$ cat config.mk
export PLATFORM = asap7
export DESIGN_NAME = track_player
export DESIGN_NICKNAME = d
export VERILOG_FILES = /design/src/rtl/track_player.sv
export SDC_FILE = /design/constraint.sdc
export NUM_CORES = 1
export LEC_CHECK = 0
export ABC_CLOCK_PERIOD_IN_PS = 830
export BUFFER_PORTS_ARGS = -buffer_cell BUFx4_ASAP7_75t_R
export CORE_UTILIZATION = 51
export CORNER = WC
export CTS_CLUSTER_SIZE = 16
export DETAILED_ROUTE_END_ITERATION = 8
export PLACE_DENSITY = 0.78
export SYNTH_ARGS = -nofsm -noshare
export SYNTH_HDL_FRONTEND = slang
export SYNTH_SLANG_ARGS = --single-unit
$ cat constraint.sdc
# times in ps, capacitances in fF
create_clock -name clk -period 830 [get_ports clk]
set_clock_uncertainty 20 [all_clocks]
set_input_delay 166 -clock clk [delete_from_list [all_inputs] [get_ports clk]]
set_output_delay 166 -clock clk [all_outputs]
set_load 5 [all_outputs]
$ cat src/rtl/track_player.sv
// Square-wave track player: plays the one-hot selected track for a fixed duration,
// then returns a one-cycle done pulse and waits for the command to be released.
module track_player #(
  parameter int unsigned CNT_W  = 32,
  parameter int unsigned HALF_A = 50000,
  parameter int unsigned HALF_B = 40000,
  parameter int unsigned HALF_C = 30000,
  parameter int unsigned DUR    = 25000000
) (
  input  logic       clk,
  input  logic       rst,
  input  logic [2:0] cv,
  output logic       tone,
  output logic       done,
  output logic       busy,
  output logic [1:0] track,
  output logic       err
);

  if (HALF_A < 1 || HALF_B < 1 || HALF_C < 1 || DUR < 1) begin : g_bad_zero
    $error("track_player: HALF_x and DUR must be >= 1");
  end
  if (CNT_W < 1 || CNT_W > 32 ||
      64'(HALF_A) >= (64'd1 << CNT_W) || 64'(HALF_B) >= (64'd1 << CNT_W) ||
      64'(HALF_C) >= (64'd1 << CNT_W) || 64'(DUR) >= (64'd1 << CNT_W)) begin : g_bad_width
    $error("track_player: HALF_x and DUR must fit in CNT_W bits");
  end

  localparam logic [CNT_W-1:0] HalfA = CNT_W'(HALF_A);
  localparam logic [CNT_W-1:0] HalfB = CNT_W'(HALF_B);
  localparam logic [CNT_W-1:0] HalfC = CNT_W'(HALF_C);
  localparam logic [CNT_W-1:0] DurM1 = CNT_W'(DUR - 1);

  typedef enum logic [1:0] {StIdle, StPlay, StDone, StWaitRel} state_e;

  state_e           state_q;
  logic [CNT_W-1:0] dur_cnt_q;
  logic [CNT_W-1:0] half_cnt_q;
  logic [CNT_W-1:0] half_q;
  logic             one_hot;

  always_comb begin
    one_hot = (cv == 3'b100) || (cv == 3'b010) || (cv == 3'b001);
  end

  always_ff @(posedge clk) begin
    if (rst) begin
      state_q    <= StIdle;
      dur_cnt_q  <= '0;
      half_cnt_q <= '0;
      half_q     <= '0;
      tone       <= 1'b0;
      done       <= 1'b0;
      busy       <= 1'b0;
      track      <= 2'd0;
      err        <= 1'b0;
    end else begin
      done <= 1'b0;
      err  <= 1'b0;
      unique case (state_q)
        StIdle: begin
          if (one_hot) begin
            state_q    <= StPlay;
            busy       <= 1'b1;
            tone       <= 1'b0;
            dur_cnt_q  <= DurM1;
            half_cnt_q <= '0;
            case (cv)
              3'b100:  begin track <= 2'd1; half_q <= HalfA; end
              3'b010:  begin track <= 2'd2; half_q <= HalfB; end
              default: begin track <= 2'd3; half_q <= HalfC; end
            endcase
          end else if (cv != 3'b000) begin
            err <= 1'b1;
          end
        end
        StPlay: begin
          // Any nonzero cv keeps playing the latched track; only 000 aborts.
          if (cv == 3'b000) begin
            state_q <= StIdle;
            tone    <= 1'b0;
            busy    <= 1'b0;
            track   <= 2'd0;
          end else if (dur_cnt_q == '0) begin
            state_q <= StDone;
            tone    <= 1'b0;
            done    <= 1'b1;
          end else begin
            dur_cnt_q <= dur_cnt_q - 1'b1;
            if (half_cnt_q == half_q - 1'b1) begin
              half_cnt_q <= '0;
              tone       <= ~tone;
            end else begin
              half_cnt_q <= half_cnt_q + 1'b1;
            end
          end
        end
        StDone: begin
          state_q <= StWaitRel;
          busy    <= 1'b0;
        end
        StWaitRel: begin
          if (cv == 3'b000) begin
            state_q <= StIdle;
            track   <= 2'd0;
          end
        end
        default: state_q <= StIdle;
      endcase
    end
  end

endmodule
[Word level (Yosys, flattened, before mapping)]
Index checks and enable logic that the tools add are counted.
Operators by class
  bitwise operators: 3
  shift operators: 0
  magnitude comparators: 0
  equality and inequality tests: 15
  $mul: 0
  reductions and logical operators: 18
  divide/modulo/power cells: 0
  $add $sub $neg: 3
  multiplexer cells: 28
Operators by type and width (number)
  two-way mux 32 bit: 7
  one-hot mux 32 bit (2 select lines): 2
  subtractor 32 x 1 -> 32 bit, second input constant: 2
  adder 32 x 1 -> 32 bit, second input constant: 1
  equality test 32 bit: 1
  zero test 32 bit: 1
  one-hot mux 16 bit (2 select lines): 1
  AND reduction 3 bit: 4
  two-way mux 2 bit: 5
  != test 2 bit, second input constant: 5
  two-way mux 1 bit: 8
  one-hot mux 2 bit (2 select lines): 2
  one-hot mux 2 bit (4 select lines): 1
  nonzero test 3 bit: 2
  OR reduction 3 bit: 2
  equality test 2 bit, second input constant: 2
  != test 4 bit, second input constant: 1
  AND reduction 4 bit: 1
  nonzero test 2 bit: 2
  equality test 3 x 1 -> 1 bit, second input constant: 1
  equality test 3 x 2 -> 1 bit, second input constant: 1
  equality test 3 bit, second input constant: 1
  zero test 3 bit: 1
  != test 3 bit, second input constant: 1
  9 further kinds: 12
Word-level totals
  memories: 0
  latch bits: 0
  input port bits: 5
  ROM bits: 0
  output and inout bits: 6
  word-level logic and storage cells: 76
  bits in writable memories: 0
  register bits: 104

[Logic depth before layout (Yosys ltp)]
Gate-level depths: netlist of the first run.
  depth in word-level cells: 6
  mapped depth: 11
  gate-level depth less buffers: 8

[Worst setup path before layout of the first run]
No wires, ideal clock.
  kind: register to register
  start: reg half_cnt_q[0]
  end: reg half_cnt_q[18]
  library setup time: 29.2 ps
  path slack: 193.7 ps
  arrival: 587.2 ps
  buffers on the path: 2
  period minus slack after synthesis: 636.3 ps
  data required time: 780.8 ps
  stages on the path, launching flop included: 10
  cell sequence: DFFHQNx1 > BUFx6f > OR4x1 > BUFx6f > OR5x2 > OR3x1 > OR5x1 > OR5x1 > OAI21x1 > AND3x2
On the way
  word-level cells in the longest chain between the ends: 5
  elaborated cells between the ends (all ways): 6
  classes of those cells: 1 x add/sub; 1 x eq/ne; 4 x mux
RTL lines
  start: declaration: RTL line 38  | logic [CNT_W-1:0] half_cnt_q;
  start signal: assignment: RTL line 94  | half_cnt_q <= half_cnt_q + 1'b1;
  adder 32 x 1 -> 32 bit or equality test 32 bit (tied branches): RTL line 94, 90
  two-way mux 32 bit (*): RTL line 90  | if (half_cnt_q == half_q - 1'b1) begin
  two-way mux 32 bit (*): RTL line 84  | end else if (dur_cnt_q == '0) begin
  two-way mux 32 bit (*): RTL line 79  | if (cv == 3'b000) begin
  one-hot mux 32 bit (2 select lines) (*): RTL line 60  | unique case (state_q)
Mark *: on every way between the ends. The rest lies on a longest branch, timed or not. The select of a mux whose other input is x is not followed.
A chain may end at the register's enable or synchronous reset.

[Worst setup path in the final report of the first run]
  start: reg dur_cnt_q[0]
  end: reg half_cnt_q[24]
On the way
  word-level cells in the longest chain between the ends: 3
RTL lines
  start: declaration: RTL line 37  | logic [CNT_W-1:0] dur_cnt_q;
  start signal: assignment: RTL line 66  | dur_cnt_q <= DurM1;
  start signal: assignment: RTL line 89  | dur_cnt_q <= dur_cnt_q - 1'b1;
  zero test 32 bit: RTL line 84
  != test 2 bit (no source line)
  AND reduction 4 bit (no source line)
No other way between the ends.

==> results of run 1 <==
-- area by class of cell --
class / instances / area [um^2]
fillers: 674 / 60.8
multi-input cells: 399 / 40.3
flip-flops and latches: 78 / 22.7
well taps: 84 / 2.45
inverters: 55 / 2.41
clock buffers: 16 / 1.56
repair buffers: 14 / 1.33
-- how the worst max path moves through the flow --
stage | cells past startpoint | slack (ps) | end | from
6_report | 8 | 85 | half_cnt_q[24] | dur_cnt_q[0]
5_1_grt | 8 | 60 | half_cnt_q[24] | dur_cnt_q[0]
4_1_cts | 8 | 94 | half_cnt_q[24] | dur_cnt_q[0]
3_5_place_dp | 8 | 95 | dur_cnt_q[23] | dur_cnt_q[0]
3_3_place_gp | 8 | 111 | dur_cnt_q[23] | dur_cnt_q[0]
2_1_floorplan | 9 | 194 | half_cnt_q[18] | half_cnt_q[0]
-- state kept, by name (all words and copies together) (netlist names) --
| signal | cells |
|---|---|
| dur_cnt_q | 32 |
| half_cnt_q | 32 |
| half_q | 6 |
| state_q | 2 |
| track | 2 |
| busy | 1 |
| done | 1 |
| err | 1 |
| tone | 1 |
-- worst max-delay path, cell delays in order, from the launching register on --
cell,delay [ps]
DFFHQNx1_ASAP7_75t_R,127
AND5x2_ASAP7_75t_R,83
AND5x1_ASAP7_75t_R,93
AND4x1_ASAP7_75t_R,81
NOR2x1_ASAP7_75t_R,66
OR2x2_ASAP7_75t_R,122
NAND2x1_ASAP7_75t_R,78
OR3x1_ASAP7_75t_R,44
OAI21x1_ASAP7_75t_R,17
-- metrics by stage --
stage	setup slack (ps)	hold slack [ps]	utilization, %	cell area, um^2
after floorplan	194	58.8	-	69.5
after CTS	93.6	63.5	53.8	70.8
final	84.6	63.7	53.8	70.8
after global routing	60.3	67.3	53.8	70.8
after global placement	111	62.7	52.6	69.3
after detailed placement	94.8	62.5	52.6	69.3
-- routing by layer --
metal / part of all wire, % / up-vias
M2: 40 / 2780
M4: 7.8 / 12
M3: 51 / 254
M6: 0 / 0
M7: 0 / -
M1: - / 2008
M5: 1.4 / 0
-- report_power, final --
| group | internal (mW) | switching, mW | leakage [nW] |
|---|---|---|---|
| sequential | 0.0948 | 0.00686 | 204 |
| combinational | 0.0255 | 0.0296 | 597 |
| clock | 0.0240 | 0.0286 | 24.3 |
-- cell usage after synthesis --
library cell | n | share of area (%)
OR5x2_ASAP7_75t_R | 1 | 0.19
AND4x1_ASAP7_75t_R | 18 | 2.6
OAI21x1_ASAP7_75t_R | 21 | 3.5
AND2x2_ASAP7_75t_R | 13 | 1.6
NAND2x1_ASAP7_75t_R | 40 | 5.0
AOI21x1_ASAP7_75t_R | 27 | 4.5
AOI22x1_ASAP7_75t_R | 1 | 0.21
BUFx3_ASAP7_75t_R | 6 | 0.75
DFFHQNx1_ASAP7_75t_R | 78 | 33
AO32x1_ASAP7_75t_R | 4 | 0.67
AND3x2_ASAP7_75t_R | 2 | 0.29
OR4x1_ASAP7_75t_R | 17 | 2.5
AND3x1_ASAP7_75t_R | 32 | 4.0
NOR2x1_ASAP7_75t_R | 22 | 2.8
BUFx6f_ASAP7_75t_R | 2 | 0.42
OR3x1_ASAP7_75t_R | 48 | 6.0
BUFx4f_ASAP7_75t_R | 1 | 0.17
OR5x1_ASAP7_75t_R | 4 | 0.67
OA211x2_ASAP7_75t_R | 16 | 2.7
AND5x2_ASAP7_75t_R | 1 | 0.42
AND5x1_ASAP7_75t_R | 9 | 1.5
AO221x1_ASAP7_75t_R | 4 | 0.84
OA21x2_ASAP7_75t_R | 31 | 4.5
INVx1_ASAP7_75t_R | 55 | 3.5
XNOR2x2_ASAP7_75t_R | 8 | 1.8
AO21x1_ASAP7_75t_R | 53 | 6.7
AO22x1_ASAP7_75t_R | 2 | 0.38
OAI22x1_ASAP7_75t_R | 1 | 0.21
OR2x2_ASAP7_75t_R | 12 | 1.5
OR4x2_ASAP7_75t_R | 3 | 0.50
AOI211x1_ASAP7_75t_R | 7 | 1.8
NAND3x1_ASAP7_75t_R | 1 | 0.23
BUFx2_ASAP7_75t_R | 43 | 4.5
OR2x4_ASAP7_75t_R | 1 | 0.17
-- cells by family after synthesis --
kind of cell / share of synthesized area [%]
xor+xnor: 1.84
compound gates: 26.0
flops: 32.7
simple gates: 30.1
buf+inv: 9.31
-- cells in the final DEF (no fill, tap or decap), drive strengths merged, types with 5 or more instances in the layout --
| master | Yosys | layout |
|---|---|---|
| OA211 | 16 | 16 |
| BUF | 52 | 30 |
| AND4 | 18 | 18 |
| OA21 | 31 | 31 |
| OR3 | 48 | 48 |
| INV | 55 | 55 |
| NAND2 | 40 | 40 |
| OAI21 | 21 | 21 |
| AO21 | 53 | 53 |
| AOI21 | 27 | 27 |
| AND5 | 10 | 10 |
| OR5 | 5 | 5 |
| NOR2 | 22 | 22 |
| AOI211 | 7 | 7 |
| AND2 | 13 | 13 |
| XNOR2 | 8 | 8 |
| DFFHQN | 78 | 78 |
| OR2 | 13 | 13 |
| AND3 | 34 | 34 |
| OR4 | 20 | 20 |
==> impl_metrics.toml, run 1 <==
[run_status]
outcome = "completed"

[global_routing]
groute.layer.m3.usage_pct = 17.7
grt_start_max_net_pins = 39
grt_first_pass_wirelength_um = 2110
grt_pass1_vias = 4682
grt.busiest_layer = "M2"
globalRouteOverflowTotal = 0
gr-usage-all-layers_pct = 8.63
global_route.usage.m4_pct = 1.85
grt_util_m2_pct = 20.1

[cells_and_area]
flow.area_growth_from_synthesis_pct = 1.82
final_layout_size_suffix_gt1_share_pct = 21.0
design.final.nets = 562
antenna_cells = 0
finalNonFillerCells = 646

[detailed_routing]
drt-pass1-iter-count = 4
total_routed_wire_length_on_the_m2_layer_um = 494
route.detailed.drc = 0
wire_per_inst_um = 1.93
remaining_antenna_violation_count_after_routing = 0
detail_route.iter0.violations = 150
route.final.wire_length_um = 1250
vias = 5054
detailroute.wirelength.m4_um = 97
m3_length_um = 636
viasPerCell = 7.82

[cts]
ctsHtreeMaxLevel = 3
cts_resized = 0
cts-buffers-inserted = 9
cts_hold_buffers = 0
tritoncts = "built"
clock_transition_at_the_registers_of_the_reported_paths_ps = 36
clock_latency_ps = 94
clock_root_buffer = "BUFx4_ASAP7_75t_R"
cts_sinks = 78
clock_path_buffers = 2
postCtsSetupRepairBufs = 0

[synth]
post_synth_inst_count = 584
synthDistinctLibCells = 34
seq_area_frac_synth_pct = 32.7
synth.cell_area_um2 = 69.5
postSynthNetCount = 589
synth-seq-cells = 78
synth_warnings = 1
syn_avg_cell_area_um2 = 0.119

[timing]
timing.final.hold_violations = 0
fin_crit_period_ps = 745
slew_headroom_pct = 30.1
timing.setup.tns_ps = 0
finalSetupViolations = 0
fmax_mhz = 1340
grt_setup_unrepaired = "no"
finalCritPeriodShare_pct = 89.8
report.final.slew_viol_count = 0
worst_margin_slew_ps = 224

[placed_design]
place_congestion = 0.534
port_buffers = 10
place.detailed.hpwl_um = 831
placedCellCount = 630

[critical_path]
r2r-start = "dur_cnt_q[0]"
worst-path-max-fanout = 38
setup.reg_to_reg.worst_slack_ps = 85
endpoint_kind = "flop"
worstReg2RegEnd = "half_cnt_q[24]"
start_kind = "flop"
reg2regPathDepth = 8
worstSetupPathType = "flop to flop"
critical_path_required_ps = 899
worst-endpoint-arrival_ps = 814

[power_and_ir_drop]
worst_vdd_drop_uv = 1260
cellPowerDensity_nw_per_um2 = 2970
post-layout-total-power_uw = 210
leakage_nw = 826

[floorplan]
initial_utilization_pct = 52.8
placeableCoreArea_um2 = 132
core.rowCount = 42
dieWidth_um = 13.7
chipHeight_um = 13.7
boundaryPins = 11
dieArea_um2 = 187

[min_path]
hold_start = "half_cnt_q[3]"
whs_path_depth = 1
holdCritPathClass = "flop to flop"
hold-path-endpoint = "half_cnt_q[3]"

[job]
max-cap-violations = 0
Note: power is estimated with default switching activity, not from simulation.
==> run 2: changes to the inputs <==
CORE_UTILIZATION = 50   (was 51)
PLACE_DENSITY = 0.77   (was 0.78)
==> run 2 against run 1 <==
Worst hold slack gained 1.4 ps. Via count rose by 1.6%. Combinational power about the same. First-iteration DRC count down 40%. Cell count increased by 0.46%. Sequential power about the same. Global-route usage decreased by 0.56 points. Setup slack got worse by 10 ps. Flip-flop and latch count is the same. Maximum frequency decreased by 1.3%. Clock power rose by 56%. Critical path depth stayed put.
==> impl_metrics.toml, run 2 (synthesis results as in run 1) <==
[cells_and_area]
fillers = 665
mostFrequentLayoutCell = "DFFHQNx1_ASAP7_75t_R"
design.final.nets = 563
total_non_filler_cell_area_in_the_finished_layout_um2 = 72.3
antenna_cells = 0
reg_top3 = "dur_cnt_q (32), half_cnt_q (32), half_q (6)"
flow.area_growth_from_synthesis_pct = 3.92
most-common-layout-cells = "DFFHQNx1_ASAP7_75t_R (78), INVx1_ASAP7_75t_R (55), AO21x1_ASAP7_75t_R (53)"
final_layout_size_suffix_gt1_share_pct = 21.1
utilization_pct = 53.1

[placed_design]
place_congestion = 0.563
place.detailed.hpwl_um = 866
detailed_place.area_um2 = 69.4
port_buffers = 10

[detailed_routing]
wire_per_inst_um = 1.94
detail_route.iter0.violations = 90
route.final.wire_length_um = 1260
remaining_antenna_violation_count_after_routing = 0
total_routed_wire_length_on_the_m2_layer_um = 505
route.detailed.drc = 0
detailroute.wirelength.m4_um = 93
viasPerCell = 7.91
vias = 5134
drt-pass1-iter-count = 4
m3_length_um = 644

[run_status]
outcome = "completed"

[timing]
finalCritPeriodShare_pct = 91.0
finalSetupViolations = 0
timing.setup.tns_ps = 0
fmax_mhz = 1320
fin_crit_period_ps = 755
slew_headroom_pct = 28.1
report.final.slew_viol_count = 0
timing.final.hold_violations = 0
grt_setup_unrepaired = "no"
worst_margin_slew_ps = 230

[cts]
postCtsSetupRepairBufs = 0
clock_root_buffer = "BUFx4_ASAP7_75t_R"
clock_latency_ps = 95
cts_sinks = 78
cts_resized = 0
tritoncts = "built"
clock_path_buffers = 2
clock_transition_at_the_registers_of_the_reported_paths_ps = 42
cts_hold_buffers = 0
ctsHtreeMaxLevel = 3
cts-buffers-inserted = 9

[critical_path]
endpoint_kind = "flop"
worstSetupPathType = "flop to flop"
start_kind = "flop"
reg2regPathDepth = 8
setup.reg_to_reg.worst_slack_ps = 75
worst-endpoint-arrival_ps = 808
startpoint = "dur_cnt_q[0]"
critical_path_required_ps = 882
worstReg2RegEnd = "half_cnt_q[17]"
r2r-start = "dur_cnt_q[0]"
worst-path-max-fanout = 17
crit_end = "half_cnt_q[17]"

[min_path]
holdCritPathClass = "flop to flop"

[floorplan]
boundaryPins = 11
dieArea_um2 = 190
initial_utilization_pct = 51.1
core.rowCount = 43
placeableCoreArea_um2 = 136
chipHeight_um = 13.8
dieWidth_um = 13.8

[job]
max-cap-violations = 0

[global_routing]
grt_first_pass_wirelength_um = 2090
grt_pass1_vias = 4621
globalRouteOverflowTotal = 0
grt_start_max_net_pins = 39
gr-usage-all-layers_pct = 8.06

[power_and_ir_drop]
cellPowerDensity_nw_per_um2 = 3320
worst_vdd_drop_uv = 1290
leakage_nw = 855
post-layout-total-power_uw = 240
## run 2: per-layer routing
metal,up-vias,share of wire [%],global-route usage (%)
M7,-,0,0
M6,0,0,0
M5,0,1.3,2.01
M4,17,7.4,1.39
M3,272,51,16.6
M2,2835,40,19.0
M1,2010,-,-
## run 2: how the worst min path moves through the flow
stage | slack, ps | from | to | cells past startpoint
after floorplan | 59 | half_cnt_q[3] | half_cnt_q[3] | 1
after global routing | 69 | half_cnt_q[3] | half_cnt_q[3] | 1
after detailed placement | 66 | half_cnt_q[3] | half_cnt_q[3] | 1
after global placement | 64 | half_cnt_q[3] | half_cnt_q[3] | 1
after CTS | 67 | half_cnt_q[3] | half_cnt_q[3] | 1
final | 65 | half_cnt_q[3] | half_cnt_q[3] | 1
## run 2: through the flow
| step | cells | hold slack, ps | setup WS (ps) |
|---|---|---|---|
| floorplan | 584 | 58.8 | 194 |
| global placement | 633 | 64.0 | 102 |
| detailed placement | 633 | 66.3 | 87.8 |
| CTS | 649 | 66.9 | 80.2 |
| global route | 649 | 68.8 | 53.5 |
| finish | 649 | 65.1 | 74.6 |
## run 2: critical path: stages, from the launching register on
cell	delay [ps]
DFFHQNx1_ASAP7_75t_R	127
AND5x2_ASAP7_75t_R	82
AND5x1_ASAP7_75t_R	93
AND4x1_ASAP7_75t_R	82
NOR2x1_ASAP7_75t_R	59
NOR2x1_ASAP7_75t_R	90
BUFx2_ASAP7_75t_R	95
AO21x1_ASAP7_75t_R	41
AND3x2_ASAP7_75t_R	40
## run 2: cell type report
class | instances | area (um^2) | area share, %
multi-input cells | 399 | 40.3 | 55.8
clock inverters | 3 | 0.467 | 0.646
repair buffers | 15 | 1.39 | 1.92
inverters | 55 | 2.41 | 3.33
flip-flops and latches | 78 | 22.7 | 31.5
clock buffers | 13 | 2.43 | 3.37
well taps | 86 | 2.51 | 3.47
## run 2: where the power goes
group	internal [mW]	switching, mW	total, mW	leakage (nW)
sequential	0.0945	0.00696	0.102	204
combinational	0.0256	0.0298	0.0560	598
clock	0.0491	0.0330	0.0821	52.8
==> run 3: changes to the inputs <==
==> constraint.sdc (replaced) <==
# times in ps, capacitances in fF
create_clock -name clk -period 830 [get_ports clk]
set_clock_uncertainty 20 [all_clocks]
set_input_delay 83 -clock clk [delete_from_list [all_inputs] [get_ports clk]]
set_output_delay 83 -clock clk [all_outputs]
set_load 5 [all_outputs]
==> run 3 against run 2 <==
Critical path depth unchanged. Combinational power about the same. Register-to-register slack improved by 10 ps. Sequential share of layout area increased by 0.63 points. Via count is 1.0% lower. Worst hold slack worse by 40 ps. Non-clock buffer count shrank 1. Largest cell class unchanged. Clock power shrank 36%. Count of clock-buffer cells in the layout rose by 2. First-iteration DRC count up 42%. Setup slack improved by 10 ps.
==> impl_metrics.toml, run 3 (synthesis results as in run 1) <==
[cells_and_area]
multi_input_area_um2 = 40.3
most-common-layout-cells = "DFFHQNx1_ASAP7_75t_R (78), INVx1_ASAP7_75t_R (55), AO21x1_ASAP7_75t_R (53)"
reg_top3 = "dur_cnt_q (32), half_cnt_q (32), half_q (6)"
utilization_pct = 52.1
antenna_cells = 0
finalNonFillerCells = 647
flow.area_growth_from_synthesis_pct = 1.87
register_area_um2 = 22.7
design.final.nets = 562
total_non_filler_cell_area_in_the_finished_layout_um2 = 70.8
final_layout_size_suffix_gt1_share_pct = 20.9
mostFrequentLayoutCell = "DFFHQNx1_ASAP7_75t_R"
fillers = 670

[global_routing]
grt_start_max_net_pins = 39
grt_pass1_vias = 4800
gr-usage-all-layers_pct = 8.17
grt_first_pass_wirelength_um = 2110
globalRouteOverflowTotal = 0

[timing]
finalCritPeriodShare_pct = 89.8
worst_margin_slew_ps = 226
finalSetupViolations = 0
timing.setup.tns_ps = 0
fmax_mhz = 1340
report.final.slew_viol_count = 0
grt_setup_unrepaired = "no"
timing.final.hold_violations = 0
fin_hold_ws_ps = 25.1
fin_ws_ps = 84.7
slew_headroom_pct = 29.3
fin_crit_period_ps = 745

[floorplan]
placeableCoreArea_um2 = 136
core.rowCount = 43
chipHeight_um = 13.8
dieArea_um2 = 190
boundaryPins = 11
initial_utilization_pct = 51.1
dieWidth_um = 13.8

[placed_design]
port_buffers = 10
detailed_place.area_um2 = 69.3
dp_worst_setup_slack_ps = 93.1
place_congestion = 0.534
place.detailed.hpwl_um = 838
placedCellCount = 632

[min_path]
holdCritPathClass = "input pin to flop"

[power_and_ir_drop]
leakage_nw = 826
worst_vdd_drop_uv = 1060
cellPowerDensity_nw_per_um2 = 2960
post-layout-total-power_uw = 210

[cts]
cts_resized = 0
postCtsSetupRepairBufs = 0
clock_root_buffer = "BUFx4_ASAP7_75t_R"
clock_transition_at_the_registers_of_the_reported_paths_ps = 34
tritoncts = "built"
clock_path_buffers = 2
cts-buffers-inserted = 9
clock_latency_ps = 93
ctsHtreeMaxLevel = 3
cts_hold_buffers = 0
cts_sinks = 78

[run_status]
outcome = "completed"

[detailed_routing]
wire_per_inst_um = 1.95
vias = 5082
route.final.wire_length_um = 1260
remaining_antenna_violation_count_after_routing = 0
detail_route.iter0.violations = 128
route.detailed.drc = 0
drt-pass1-iter-count = 4
viasPerCell = 7.85

[critical_path]
critPathMaxStageDelay_ps = 126
slowest_stage = "DFFHQNx1_ASAP7_75t_R"
critical_path_required_ps = 883
critical_path_buf_inv_count = 0
worstSetupPathType = "flop to flop"
critical_path.cell_chain = "AND5x2 -> AND5x1 -> AND4x1 -> NOR2x1 -> OR2x2 -> OA21x2 -> OR3x1 -> NAND2x1"
endpoint_kind = "flop"
worst-endpoint-arrival_ps = 798
worst-path-max-fanout = 38
critPathTopFamily = "simple AND/OR/NAND/NOR gates"
start_kind = "flop"

[job]
max-cap-violations = 0
## run 3: changes by cell type in the layout (fill, tap and decap cells not counted)
cell / before / now
INVx3_ASAP7_75t_R: 2 / 0
BUFx4f_ASAP7_75t_R: 0 / 4
BUFx3_ASAP7_75t_R: 0 / 1
BUFx10_ASAP7_75t_R: 1 / 0
CKINVDCx5p33_ASAP7_75t_R: 1 / 0
BUFx24_ASAP7_75t_R: 3 / 0
## run 3: final cells by class
cell class / instances / area share (%)
multi-input combinational: 399 / 56.9
tap: 86 / 3.54
inverter: 55 / 3.40
timing repair buffer: 14 / 1.87
sequential: 78 / 32.1
clock buffer: 15 / 2.16
## run 3: worst paths after layout
| path | from | to | slack [ps] | cells after the start |
|---|---|---|---|---|
| max | dur_cnt_q[0] | dur_cnt_q[23] | 85 | 8 |
| min | cv[1] | track[0] | 25 | 3 |
| max reg2reg | dur_cnt_q[0] | dur_cnt_q[23] | 85 | 8 |
| min reg2reg | half_cnt_q[3] | half_cnt_q[3] | 65 | 1 |
## run 3: power breakdown
part           internal (mW)  leakage [nW]  total [mW]  switching, mW
clock network         0.0239          24.3      0.0523         0.0284
registers             0.0948           204       0.102        0.00692
logic                 0.0255           597      0.0557         0.0296
## run 3: routing by layer
metal  share of wire (%)  wire [um]  vias up  GRT usage, %
M6                     0          0        0             0
M1                     -          -     2007             -
M2                    38        477     2764          18.1
M3                    52        658      290          17.5
M5                   1.4         18        0          2.01
M7                     0          0        -             0
M4                   8.3        105       21          1.86
## run 3: worst reg2reg max path, stage by stage (launching register included)
cell	delay, ps
DFFHQNx1_ASAP7_75t_R	126
AND5x2_ASAP7_75t_R	82
AND5x1_ASAP7_75t_R	93
AND4x1_ASAP7_75t_R	82
NOR2x1_ASAP7_75t_R	67
OR2x2_ASAP7_75t_R	124
OA21x2_ASAP7_75t_R	66
OR3x1_ASAP7_75t_R	48
NAND2x1_ASAP7_75t_R	18
